## config.mk

```make
export PLATFORM = asap7
export DESIGN_NAME = uid_directory
export DESIGN_NICKNAME = d
export VERILOG_FILES = /design/src/rtl/uid_directory_pkg.sv /design/src/rtl/uid_bcd_collector.sv /design/src/rtl/uid_directory.sv
export SDC_FILE = /design/constraint.sdc
export NUM_CORES = 1
export LEC_CHECK = 0
export BUFFER_PORTS_ARGS = -buffer_cell BUFx2_ASAP7_75t_R
export CAP_MARGIN = 20
export CORE_MARGIN = 0.5
export CORE_UTILIZATION = 50
export CORNER = TC
export CTS_CLUSTER_SIZE = 25
export DETAILED_ROUTE_END_ITERATION = 10
export PLACE_DENSITY = 0.69
export SLEW_MARGIN = 15
export SYNTH_ARGS = -nofsm -noshare
export SYNTH_HDL_FRONTEND = slang
export SYNTH_SLANG_ARGS = --single-unit
```

## constraint.sdc

```tcl
# times in ps, capacitances in fF
create_clock -name clk -period 465 [get_ports clk]
set_input_delay 93 -clock clk [delete_from_list [all_inputs] [get_ports clk]]
set_output_delay 93 -clock clk [all_outputs]
set_load 0.5 [all_outputs]
```

## src/rtl/uid_directory_pkg.sv

```systemverilog
// Shared types and constants for the internal-ID <-> user-ID directory.
package uid_directory_pkg;

  localparam int NUM_SLOTS  = 7;
  localparam int ID_W       = 3;
  localparam int DIGITS     = 4;
  localparam int BCD_W      = 4;
  localparam int UID_W      = DIGITS * BCD_W;
  localparam int ADDR_W     = 5;
  localparam int RD_LATENCY = 2;
  localparam int CNT_W      = $clog2(DIGITS);

  localparam logic [ID_W-1:0] GUEST_ID = '0;

  typedef enum logic [2:0] {
    S_IDLE,
    S_COLLECT,
    S_SCAN,
    S_COMMIT,
    S_DONE
  } state_t;

  typedef enum logic {
    M_SEARCH,
    M_ENROLL
  } mode_t;

  function automatic logic is_bcd(input logic [BCD_W-1:0] d);
    return d <= 4'd9;
  endfunction

endpackage

```

## src/rtl/uid_bcd_collector.sv

```systemverilog
// Four-digit BCD keypad shift register; non-decimal keys are dropped.
module uid_bcd_collector
  import uid_directory_pkg::*;
(
  input  logic             clk,
  input  logic             rst,
  input  logic             clear,
  input  logic             en,
  input  logic [BCD_W-1:0] digit,
  input  logic             valid,
  output logic [UID_W-1:0] uid_next,
  output logic             complete
);

  logic [UID_W-1:0] uid;
  logic [CNT_W-1:0] count;
  logic             take;

  assign take     = en && valid && is_bcd(digit);
  assign uid_next = {uid[UID_W-BCD_W-1:0], digit};
  assign complete = take && (count == CNT_W'(DIGITS - 1));

  always_ff @(posedge clk) begin
    if (!rst) begin
      uid   <= '0;
      count <= '0;
    end else if (clear) begin
      uid   <= '0;
      count <= '0;
    end else if (take) begin
      uid   <= uid_next;
      count <= count + 1'b1;
    end
  end

endmodule

```

## src/rtl/uid_directory.sv

```systemverilog
// UID directory: fixed-latency ID->UID read port plus enroll/search FSM
// scanning the table one slot per cycle.
module uid_directory
  import uid_directory_pkg::*;
(
  input  logic              clk,
  input  logic              rst,
  input  logic [ADDR_W-1:0] rdAddr,
  output logic [UID_W-1:0]  rdData,
  input  logic              enrollStart,
  input  logic [BCD_W-1:0]  digitIn,
  input  logic              digitValid,
  output logic              enrollDone,
  output logic [ID_W-1:0]   enrollID,
  output logic              enrollFull,
  output logic              enrollDup,
  input  logic              searchStart,
  input  logic [UID_W-1:0]  searchUID,
  output logic              searchDone,
  output logic              searchHit,
  output logic [ID_W-1:0]   searchID,
  output logic              busy
);

  state_t           state;
  mode_t            mode;
  logic [UID_W-1:0] key;
  logic [ID_W-1:0]  idx;
  logic [UID_W-1:0] entry [NUM_SLOTS+1];
  logic [NUM_SLOTS:0] valid;

  logic [ADDR_W-1:0] rd_addr_q;
  logic              rd_hit;
  logic [ID_W-1:0]   rd_slot;

  logic [UID_W-1:0] uid_next;
  logic             complete;
  logic             match;
  logic             last;
  logic [ID_W-1:0]  free_id;

  uid_bcd_collector u_collector (
    .clk      (clk),
    .rst      (rst),
    .clear    (state == S_IDLE && enrollStart),
    .en       (state == S_COLLECT),
    .digit    (digitIn),
    .valid    (digitValid),
    .uid_next (uid_next),
    .complete (complete)
  );

  assign busy = (state != S_IDLE);

  // Read pipe: address register, then data register.
  assign rd_slot = rd_addr_q[ID_W-1:0];
  assign rd_hit  = (rd_addr_q != '0) &&
                   (rd_addr_q <= ADDR_W'(NUM_SLOTS)) &&
                   valid[rd_slot];

  always_ff @(posedge clk) begin
    if (!rst) begin
      rd_addr_q <= '0;
      rdData    <= '0;
    end else begin
      rd_addr_q <= rdAddr;
      rdData    <= rd_hit ? entry[rd_slot] : '0;
    end
  end

  assign match = valid[idx] && (entry[idx] == key);
  assign last  = (idx == ID_W'(NUM_SLOTS));

  always_comb begin
    free_id = GUEST_ID;
    for (int k = NUM_SLOTS; k >= 1; k--) begin
      if (!valid[k]) free_id = ID_W'(k);
    end
  end

  always_ff @(posedge clk) begin
    if (!rst) begin
      state      <= S_IDLE;
      mode       <= M_SEARCH;
      key        <= '0;
      idx        <= '0;
      valid      <= '0;
      enrollDone <= 1'b0;
      enrollID   <= GUEST_ID;
      enrollFull <= 1'b0;
      enrollDup  <= 1'b0;
      searchDone <= 1'b0;
      searchHit  <= 1'b0;
      searchID   <= GUEST_ID;
      for (int k = 0; k <= NUM_SLOTS; k++) entry[k] <= '0;
    end else begin
      enrollDone <= 1'b0;
      searchDone <= 1'b0;
      unique case (state)
        S_IDLE: begin
          if (enrollStart) begin
            state <= S_COLLECT;
          end else if (searchStart) begin
            mode  <= M_SEARCH;
            key   <= searchUID;
            idx   <= ID_W'(1);
            state <= S_SCAN;
          end
        end
        S_COLLECT: begin
          if (complete) begin
            mode  <= M_ENROLL;
            key   <= uid_next;
            idx   <= ID_W'(1);
            state <= S_SCAN;
          end
        end
        S_SCAN: begin
          if (match) begin
            state <= S_DONE;
            if (mode == M_SEARCH) begin
              searchDone <= 1'b1;
              searchHit  <= 1'b1;
              searchID   <= idx;
            end else begin
              enrollDone <= 1'b1;
              enrollDup  <= 1'b1;
              enrollFull <= 1'b0;
              enrollID   <= idx;
            end
          end else if (last) begin
            if (mode == M_SEARCH) begin
              state      <= S_DONE;
              searchDone <= 1'b1;
              searchHit  <= 1'b0;
              searchID   <= GUEST_ID;
            end else begin
              state <= S_COMMIT;
            end
          end else begin
            idx <= idx + 1'b1;
          end
        end
        S_COMMIT: begin
          state      <= S_DONE;
          enrollDone <= 1'b1;
          enrollDup  <= 1'b0;
          if (free_id != GUEST_ID) begin
            valid[free_id] <= 1'b1;
            entry[free_id] <= key;
            enrollFull     <= 1'b0;
            enrollID       <= free_id;
          end else begin
            enrollFull <= 1'b1;
            enrollID   <= GUEST_ID;
          end
        end
        S_DONE: state <= S_IDLE;
        default: state <= S_IDLE;
      endcase
    end
  end

endmodule

```

==> flow_metrics.env, run 1 <==
export IMPL_place_gp_congestion=0.596
export IMPL_ys_ff_latch=192
export IMPL_core_area_um2=302
export IMPL_drive_gt1_share_pct=32.1
export IMPL_worst_slew_pin_slew_ps=255
export IMPL_synth_top_area_share_pct=36.2
export IMPL_ctsRootBufferMaster="BUFx4"
export IMPL_multi_input_area_um2=85.5
export IMPL_dr_first_iter_drc_count=331
export IMPL_layout_nets=1244
export IMPL_first_pass_iters=4
export IMPL_async_flop_share_pct=0
export IMPL_finalCritPeriodShare_pct=96.7
export IMPL_dieArea_um2=345
export IMPL_dp_hpwl_mm=2.44
export IMPL_slowest_delay_ps=75
export IMPL_drt_m2_wl_mm=1.46
export IMPL_path_cells="BUFx6f -> AND2x2 -> AO21x1 -> AO222x2 -> XOR2x2 -> OR3x1 -> OR5x1 -> OR4x1 -> OA211x2"
export IMPL_critPathRequiredTime_ps=544
export IMPL_drv_cap=0
export IMPL_num_antenna_cells=0
export IMPL_min_period_ps=450
export IMPL_overflow=0
export IMPL_m3WireLength_mm=1.82
export IMPL_ys_top_cells_by_area="DFFHQNx1, OAI21x1, OA211x2"
export IMPL_track_usage_pct=13.1
export IMPL_io_buffers=57
export IMPL_num_rows=64
export IMPL_post_cts_resized=0
export IMPL_seq_area_um2=56.0
export IMPL_die_y_um=18.6
export IMPL_netlist_area_um2=155
export IMPL_syn_nets=1239
export IMPL_ant_nets=0
export IMPL_critPathKind="register to register"
export IMPL_synthCells=1209
export IMPL_grt_start_max_net_pins=109
export IMPL_postSynthAreaPerCell_um2=0.128
export IMPL_clk_pin_slew_ps=19
export IMPL_die_x_um=18.6
export IMPL_slew_headroom_pct=20.3
export IMPL_hold_viol_final=0
export IMPL_synthTopCellsByCount="DFFHQNx1, OR3x1, OAI21x1"
export IMPL_yosysWarningCount=1
export IMPL_clock_latency_ps=89
export IMPL_start_kind="register"
export IMPL_synth_area_leader_cell="DFFHQNx1"
export IMPL_cts_setup_buffers=0
export IMPL_start_util_pct=51.2
export IMPL_clockBufferDepth=2
export IMPL_viasPerCell=8.45
export IMPL_cts_hold_buf=0
export IMPL_wl_m4_um=409
export IMPL_critical_path_top_delay_family="simple AND/OR/NAND/NOR gates"
export IMPL_cp_end_kind="register"
export IMPL_grt_first_pass_wirelength_mm=5.57
export IMPL_crit_slowest_cell="DFFHQNx2"
export IMPL_grt_pass1_vias=9977
export IMPL_htree_levels=4
export IMPL_ios=58
export IMPL_vias=11500
export IMPL_hp_class="input port to register"
export IMPL_setup_tns_ps=0
export IMPL_cts_sinks=192
export IMPL_cp_max_fo=41
export IMPL_wl_per_cell_um=2.75
export IMPL_nFillCells=1556
export IMPL_p_per_area_nw_per_um2=8790
export IMPL_numCtsBuffers=17
export IMPL_slew_violations=0
export IMPL_status="finished clean"
export IMPL_ys_types=43
export IMPL_holdWs_ps=19.9
export IMPL_fin_skew_ps=7.95
export IMPL_critical_path_buf_inv_count=1
export IMPL_max_vdd_ir_drop_mv=3.18
export IMPL_cp_data_arrival_time_ps=529
export IMPL_drc=0
export IMPL_yosysMostFrequentCell="DFFHQNx1"
export IMPL_yosysSeqAreaShare_pct=36.2
export IMPL_routed_wl_mm=3.73
export IMPL_cts_tree="built"
export IMPL_p_leak_nw=154
export IMPL_synth_top_flop_cell="DFFHQNx1"
export IMPL_max_freq_mhz=2220
export IMPL_area_delta_synth_final_pct=5.84
export IMPL_rsz0062_at_grt="no"
export IMPL_setup_viol=0
-- worst paths after layout --
kind | from | to | slack, ps | cells past startpoint
setup / recovery | register | idx[0] | 15 | 9
hold / removal | rdAddr[1] | rd_addr_q[1] | 20 | 2
setup reg to reg | register | idx[0] | 15 | 9
hold reg to reg | valid[0] | valid[0] | 56 | 1
-- cells in the final DEF (no fill, tap or decap), types with 8 or more instances in the layout --
| cell | n |
|---|---|
| DFFHQNx1 | 190 |
| OR3x1 | 141 |
| OAI21x1 | 109 |
| OA211x2 | 106 |
| INVx1 | 102 |
| NAND2x1 | 91 |
| AND2x2 | 85 |
| AO21x1 | 79 |
| BUFx2 | 57 |
| BUFx3 | 32 |
| AND3x1 | 30 |
| OA21x2 | 21 |
| OAI22x1 | 17 |
| NOR2x1 | 17 |
| BUFx10 | 16 |
| AO211x2 | 13 |
| AOI21x1 | 8 |
| OA31x2 | 8 |
-- where the power goes --
part | internal (mW) | switching, mW | total [mW]
sequential | 0.532 | 0.0460 | 0.578
combinational | 0.204 | 0.249 | 0.453
clock | 0.198 | 0.209 | 0.407
-- worst register-to-register path, delay by kind of cell, from the launching register on --
family	cells	stage delay [ps]
buffers and inverters	1	39
DFF	1	75
AOI/OAI and AO/OA	3	104
xor gates and xnor gates	1	31
and+or+nand+nor	4	192
-- per-layer routing --
metal  global-route usage, %  part of all wire (%)  vias to the layer above
M1                         -                     -                     4266
M2                      32.3                    39                     6332
M3                      26.5                    49                      801
M4                      2.89                    11                       51
M5                      2.02                   1.3                        0
M6                         0                     0                        0
M7                         0                     0                        -
-- kinds of logic (layout without fill, tap and decap cells) --
logic type      Yosys count  in the layout  synth area share, %
xor+xnor                  8              8                0.830
flops                   192            192                 36.2
simple gates            401            401                 23.5
buf+inv                 213            231                 8.51
compound gates          395            395                 31.0
-- per-stage QoR --
| stage | instance area (um^2) | util, % | setup slack, ps | power, mW | std cells |
|---|---|---|---|---|---|
| 2_1_floorplan | 155 | - | 69.6 | 0.992 | 1209 |
| 3_3_place_gp | 158 | 52.1 | 28.9 | 1.04 | 1323 |
| 3_5_place_dp | 158 | 52.1 | 29.3 | 1.04 | 1323 |
| 4_1_cts | 164 | 54.1 | 21.6 | 1.44 | 1355 |
| 5_1_grt | 164 | 54.1 | 8.45 | 1.47 | 1355 |
| 6_report | 164 | 54.1 | 15.3 | 1.44 | 1355 |
-- area by class of cell --
cell class,count,area share [%]
inverters,105,2.85
clock inverters,12,1.25
flip-flops and latches,192,34.2
repair buffers,94,4.69
well taps,128,2.28
clock buffers,20,2.47
multi-input cells,804,52.2
-- flip-flops by register name (all words and copies together) (netlist names), named ones only --
register and flops:
searchDone 1, enrollFull 1, enrollDone 1, rd_addr_q 5, valid 8, key 16, searchID 3, state 3
idx 3, enrollID 3, enrollDup 1, rdData 16, mode 1, entry 112, searchHit 1, u_collector.uid 12
u_collector.count 2
(Power assumes the default switching activity.)
==> run 2: changes to the inputs <==
- CORE_MARGIN: 0.5 -> 1
==> run 2 against run 1 <==
Against the previous run: die area rose by 11%; sequential power about the same; fmax increased by 0.47%; highest routed layer is now M6; critical path type unchanged; register-to-register slack improved by 2 ps; sequential cell count unchanged; clock power is 8.8% higher; largest power group unchanged; combinational power grew 2%.
==> flow_metrics.env, run 2 (same netlist as run 1, synthesis figures left out) <==
export IMPL_htree_levels=4
export IMPL_dp_hpwl_mm=2.50
export IMPL_p_per_area_nw_per_um2=9000
export IMPL_p_leak_nw=157
export IMPL_largest_reg_flops=112
export IMPL_cp_end_kind="register"
export IMPL_clk_pin_slew_ps=20
export IMPL_rsz0062_at_grt="no"
export IMPL_slowest_delay_ps=71
export IMPL_layout_commonest_cell="DFFHQNx1"
export IMPL_cts_tree="built"
export IMPL_ctsRootBufferMaster="BUFx4"
export IMPL_grt_start_max_net_pins=109
export IMPL_track_usage_pct=11.7
export IMPL_layout_nets=1249
export IMPL_drc=0
export IMPL_clockBufferDepth=2
export IMPL_io_buffers=57
export IMPL_path_cells="BUFx6f -> AND2x2 -> AO21x1 -> AO222x2 -> XOR2x2 -> OR4x1 -> OR5x1 -> OR4x1 -> OA211x2"
export IMPL_drt_m2_wl_mm=1.48
export IMPL_die_y_um=19.6
export IMPL_max_vdd_ir_drop_mv=3.34
export IMPL_area_delta_synth_final_pct=6.54
export IMPL_slew_headroom_pct=9.95
export IMPL_die_x_um=19.6
export IMPL_hold_viol_final=0
export IMPL_finalCritPeriodShare_pct=96.2
export IMPL_rrSetupSlack_ps=17
export IMPL_cts_hold_buf=0
export IMPL_clock_latency_ps=88
export IMPL_drv_cap=0
export IMPL_top_register="entry"
export IMPL_ant_nets=0
export IMPL_vias=11400
export IMPL_numCtsBuffers=17
export IMPL_cp_data_arrival_time_ps=526
export IMPL_drive_gt1_share_pct=32.3
export IMPL_max_freq_mhz=2230
export IMPL_reg_top3="entry x112, key x16, rdData x16"
export IMPL_cp_common_cell="OR4x1"
export IMPL_place_gp_congestion=0.592
export IMPL_setup_viol=0
export IMPL_overflow=0
export IMPL_cts_setup_buffers=0
export IMPL_viasPerCell=8.41
export IMPL_start_util_pct=51.0
export IMPL_critPathRequiredTime_ps=544
export IMPL_start_kind="register"
export IMPL_min_period_ps=448
export IMPL_ios=58
export IMPL_post_cts_resized=0
export IMPL_final_util_pct=54.3
export IMPL_worst_slew_pin_slew_ps=288
export IMPL_final_cell_mix="DFFHQNx1, OR3x1, OAI21x1"
export IMPL_m3WireLength_mm=1.78
export IMPL_cp_max_fo=37
export IMPL_grt_pass1_vias=10100
export IMPL_routed_wl_mm=3.73
export IMPL_wl_m4_um=406
export IMPL_num_rows=64
export IMPL_core_area_um2=303
export IMPL_critPathKind="register to register"
export IMPL_fin_skew_ps=6.51
export IMPL_cts_sinks=192
export IMPL_setup_tns_ps=0
export IMPL_num_antenna_cells=0
export IMPL_hp_class="input port to register"
export IMPL_first_pass_iters=5
export IMPL_wl_per_cell_um=2.74
export IMPL_dr_first_iter_drc_count=430
export IMPL_status="finished clean"
export IMPL_dieArea_um2=384
export IMPL_slew_violations=0
export IMPL_crit_slowest_cell="OR5x1"
export IMPL_grt_first_pass_wirelength_mm=5.64
-- run 2: cell types whose count changed in the layout (fill, tap and decap cells not counted) --
cell	change
BUFx6f	+5
INVx5	-5
CKINVDCx6p67	-3
BUFx10	+2
BUFx24	+2
CKINVDCx5p33	+2
INVx3	+2
BUFx4f	+1
INVx6	-1
INVx8	-1
-- run 2: where the power goes --
part | total (mW) | switching (mW) | internal [mW]
Combinational | 0.461 | 0.252 | 0.208
Clock | 0.443 | 0.191 | 0.252
Sequential | 0.579 | 0.0461 | 0.533
Total | 1.48 | 0.490 | 0.993
-- run 2: worst max-delay path, delay by kind of cell (launching register included) --
| family | cells | cell delay (ps) |
|---|---|---|
| buf+inv | 1 | 33 |
| simple gates | 4 | 191 |
| flops | 1 | 67 |
| xor+xnor | 1 | 28 |
| compound gates | 3 | 106 |
-- run 2: per-layer routing --
metal | global-route usage (%) | vias to the layer above | part of all wire, %
M1 | - | 4275 | -
M2 | 28.6 | 6323 | 40
M3 | 23.4 | 771 | 48
M4 | 2.85 | 63 | 11
M5 | 2.10 | 2 | 1.6
M6 | 0 | 0 | 0.027
M7 | 0 | - | 0
-- run 2: cell type report --
class / instances / area (um^2)
tap: 128 / 3.73
inverter: 105 / 4.67
fill: 1517 / 138
timing repair buffer: 99 / 8.41
sequential: 192 / 56.0
multi-input combinational: 804 / 85.5
clock buffer: 25 / 5.44
clock inverter: 6 / 1.01
-- run 2: path summary, 6_finish.rpt --
| path | startpoint | to | depth (start not counted) |
|---|---|---|---|
| worst max-delay path | register | idx[0] | 9 |
| worst min-delay path | rdAddr[1] | rd_addr_q[1] | 2 |
| worst max register to register | register | idx[0] | 9 |
| worst min register to register | valid[0] | valid[0] | 1 |
-- run 2: through the flow --
stage	power [mW]	instance area (um^2)	worst slack, ps	instances	hold slack [ps]
5_1_grt	1.51	165	16.4	1359	14.2
3_5_place_dp	1.05	158	38.4	1328	55.9
6_report	1.48	165	17.4	1359	21.0
3_3_place_gp	1.05	158	39.2	1328	56.1
4_1_cts	1.48	165	29.5	1359	18.7
2_1_floorplan	0.992	155	69.6	1209	53.7
==> run 3: changes to the inputs <==
- ABC_CLOCK_PERIOD_IN_PS: unset -> 465
- MAX_ROUTING_LAYER: unset -> M5
==> run 3 against run 2 <==
Against the previous run: sequential share of layout area shrank 0.12 points; power grew 1.3%; worst setup slack gained 9.5 ps; register-to-register slack gained 9.5 ps; cell count is essentially flat; clock-buffer cell count shrank 3; design area grew 0.35%; combinational power is essentially flat; sequential power is essentially flat; via count grew 0.16%; core utilization grew 0.19 points; global-route usage grew 3.5 points.
==> flow_metrics.env, run 3 (same netlist as run 1, synthesis figures left out) <==
export IMPL_clk_pin_slew_ps=19
export IMPL_hold_viol_final=0
export IMPL_ios=58
export IMPL_final_cell_mix="DFFHQNx1, OR3x1, OAI21x1"
export IMPL_ctsRootBufferMaster="BUFx4"
export IMPL_reg_top3="entry x112, key x16, rdData x16"
export IMPL_setup_tns_ps=0
export IMPL_layout_nets=1249
export IMPL_drv_cap=0
export IMPL_final_area_um2=165
export IMPL_holdWs_ps=19.2
export IMPL_num_antenna_cells=0
export IMPL_vias=11500
export IMPL_fin_ws_ps=27.0
export IMPL_top_register="entry"
export IMPL_power_mw=1.50
export IMPL_routed_wl_mm=3.74
export IMPL_rsz0062_at_grt="no"
export IMPL_start_kind="register"
export IMPL_max_freq_mhz=2280
export IMPL_clock_latency_ps=90
export IMPL_dpl_cell_area_um2=158
export IMPL_htree_levels=4
export IMPL_grt_pass1_vias=9939
export IMPL_max_vdd_ir_drop_mv=3.71
export IMPL_post_cts_resized=0
export IMPL_cp_data_arrival_time_ps=522
export IMPL_rrSetupSlack_ps=27
export IMPL_clockBufferDepth=2
export IMPL_pre_cts_slack_ps=36.9
export IMPL_slew_headroom_pct=18.5
export IMPL_num_rows=64
export IMPL_cts_sinks=192
export IMPL_slew_violations=0
export IMPL_wl_per_cell_um=2.75
export IMPL_die_y_um=19.6
export IMPL_ant_nets=0
export IMPL_overflow=0
export IMPL_hp_class="input port to register"
export IMPL_die_x_um=19.6
export IMPL_largest_reg_flops=112
export IMPL_dieArea_um2=384
export IMPL_p_leak_nw=158
export IMPL_first_pass_iters=4
export IMPL_critPathKind="register to register"
export IMPL_dr_first_iter_drc_count=351
export IMPL_seq_area_um2=56.0
export IMPL_status="finished clean"
export IMPL_core_area_um2=303
export IMPL_critPathRequiredTime_ps=549
export IMPL_viasPerCell=8.42
export IMPL_p_per_area_nw_per_um2=9080
export IMPL_place_gp_congestion=0.640
export IMPL_cts_setup_buffers=0
export IMPL_finalCritPeriodShare_pct=94.2
export IMPL_io_buffers=57
export IMPL_grt_start_max_net_pins=109
export IMPL_grt_first_pass_wirelength_mm=5.60
export IMPL_drc=0
export IMPL_nFillCells=1488
export IMPL_cp_end_kind="register"
export IMPL_cts_tree="built"
export IMPL_multi_input_area_um2=85.5
export IMPL_start_util_pct=51.0
export IMPL_cts_hold_buf=0
export IMPL_fin_skew_ps=7.51
export IMPL_track_usage_pct=15.2
export IMPL_min_period_ps=438
export IMPL_numCtsBuffers=17
export IMPL_setup_viol=0
export IMPL_dp_hpwl_mm=2.49
export IMPL_worst_slew_pin_slew_ps=261
export IMPL_layout_commonest_cell="DFFHQNx1"
export IMPL_drive_gt1_share_pct=32.4
export IMPL_area_delta_synth_final_pct=6.91
export IMPL_cp_max_fo=37
[run 3: power breakdown]
part / switching [mW] / total, mW / leakage, nW / internal [mW]
sequential: 0.0462 / 0.579 / 42.3 / 0.533
clock: 0.207 / 0.462 / 9.52 / 0.255
combinational: 0.253 / 0.461 / 106 / 0.208
[run 3: metal layers]
layer / global-route usage [%] / routed length [um]
M6: - / 0
M3: 23.2 / 1790
M5: 2.02 / 51
M4: 2.91 / 397
M7: - / 0
M2: 28.7 / 1500
[run 3: layout make-up]
cell class | count | area share (%)
Timing Repair Buffer | 99 | 5.09
Tap cell | 128 | 2.26
Clock buffer | 22 | 3.17
Sequential cell | 192 | 33.9
Inverter | 105 | 2.82
Clock inverter | 10 | 1.08
Multi-Input combinational cell | 804 | 51.7
[run 3: worst paths after layout]
kind,start,cells after the start,to
worst max register to register,register,9,register
worst min register to register,valid[0],1,valid[0]
worst min-delay path,rdAddr[1],2,rd_addr_q[1]
worst max-delay path,register,9,register
[run 3: through the flow]
stage	util, %	std cells
CTS	54.5	1360
global placement	52.2	1328
floorplan	-	1209
detailed placement	52.2	1328
global route	54.5	1360
finish	54.5	1360
[run 3: worst max-delay path: stages (launching register included)]
cell and delay (ps):
DFFHQNx2 67, BUFx6f 38, AND2x2 31, AO21x1 22
AO222x2 47, XOR2x2 28, OR4x1 39, OR5x1 72
OR4x1 45, OA211x2 37
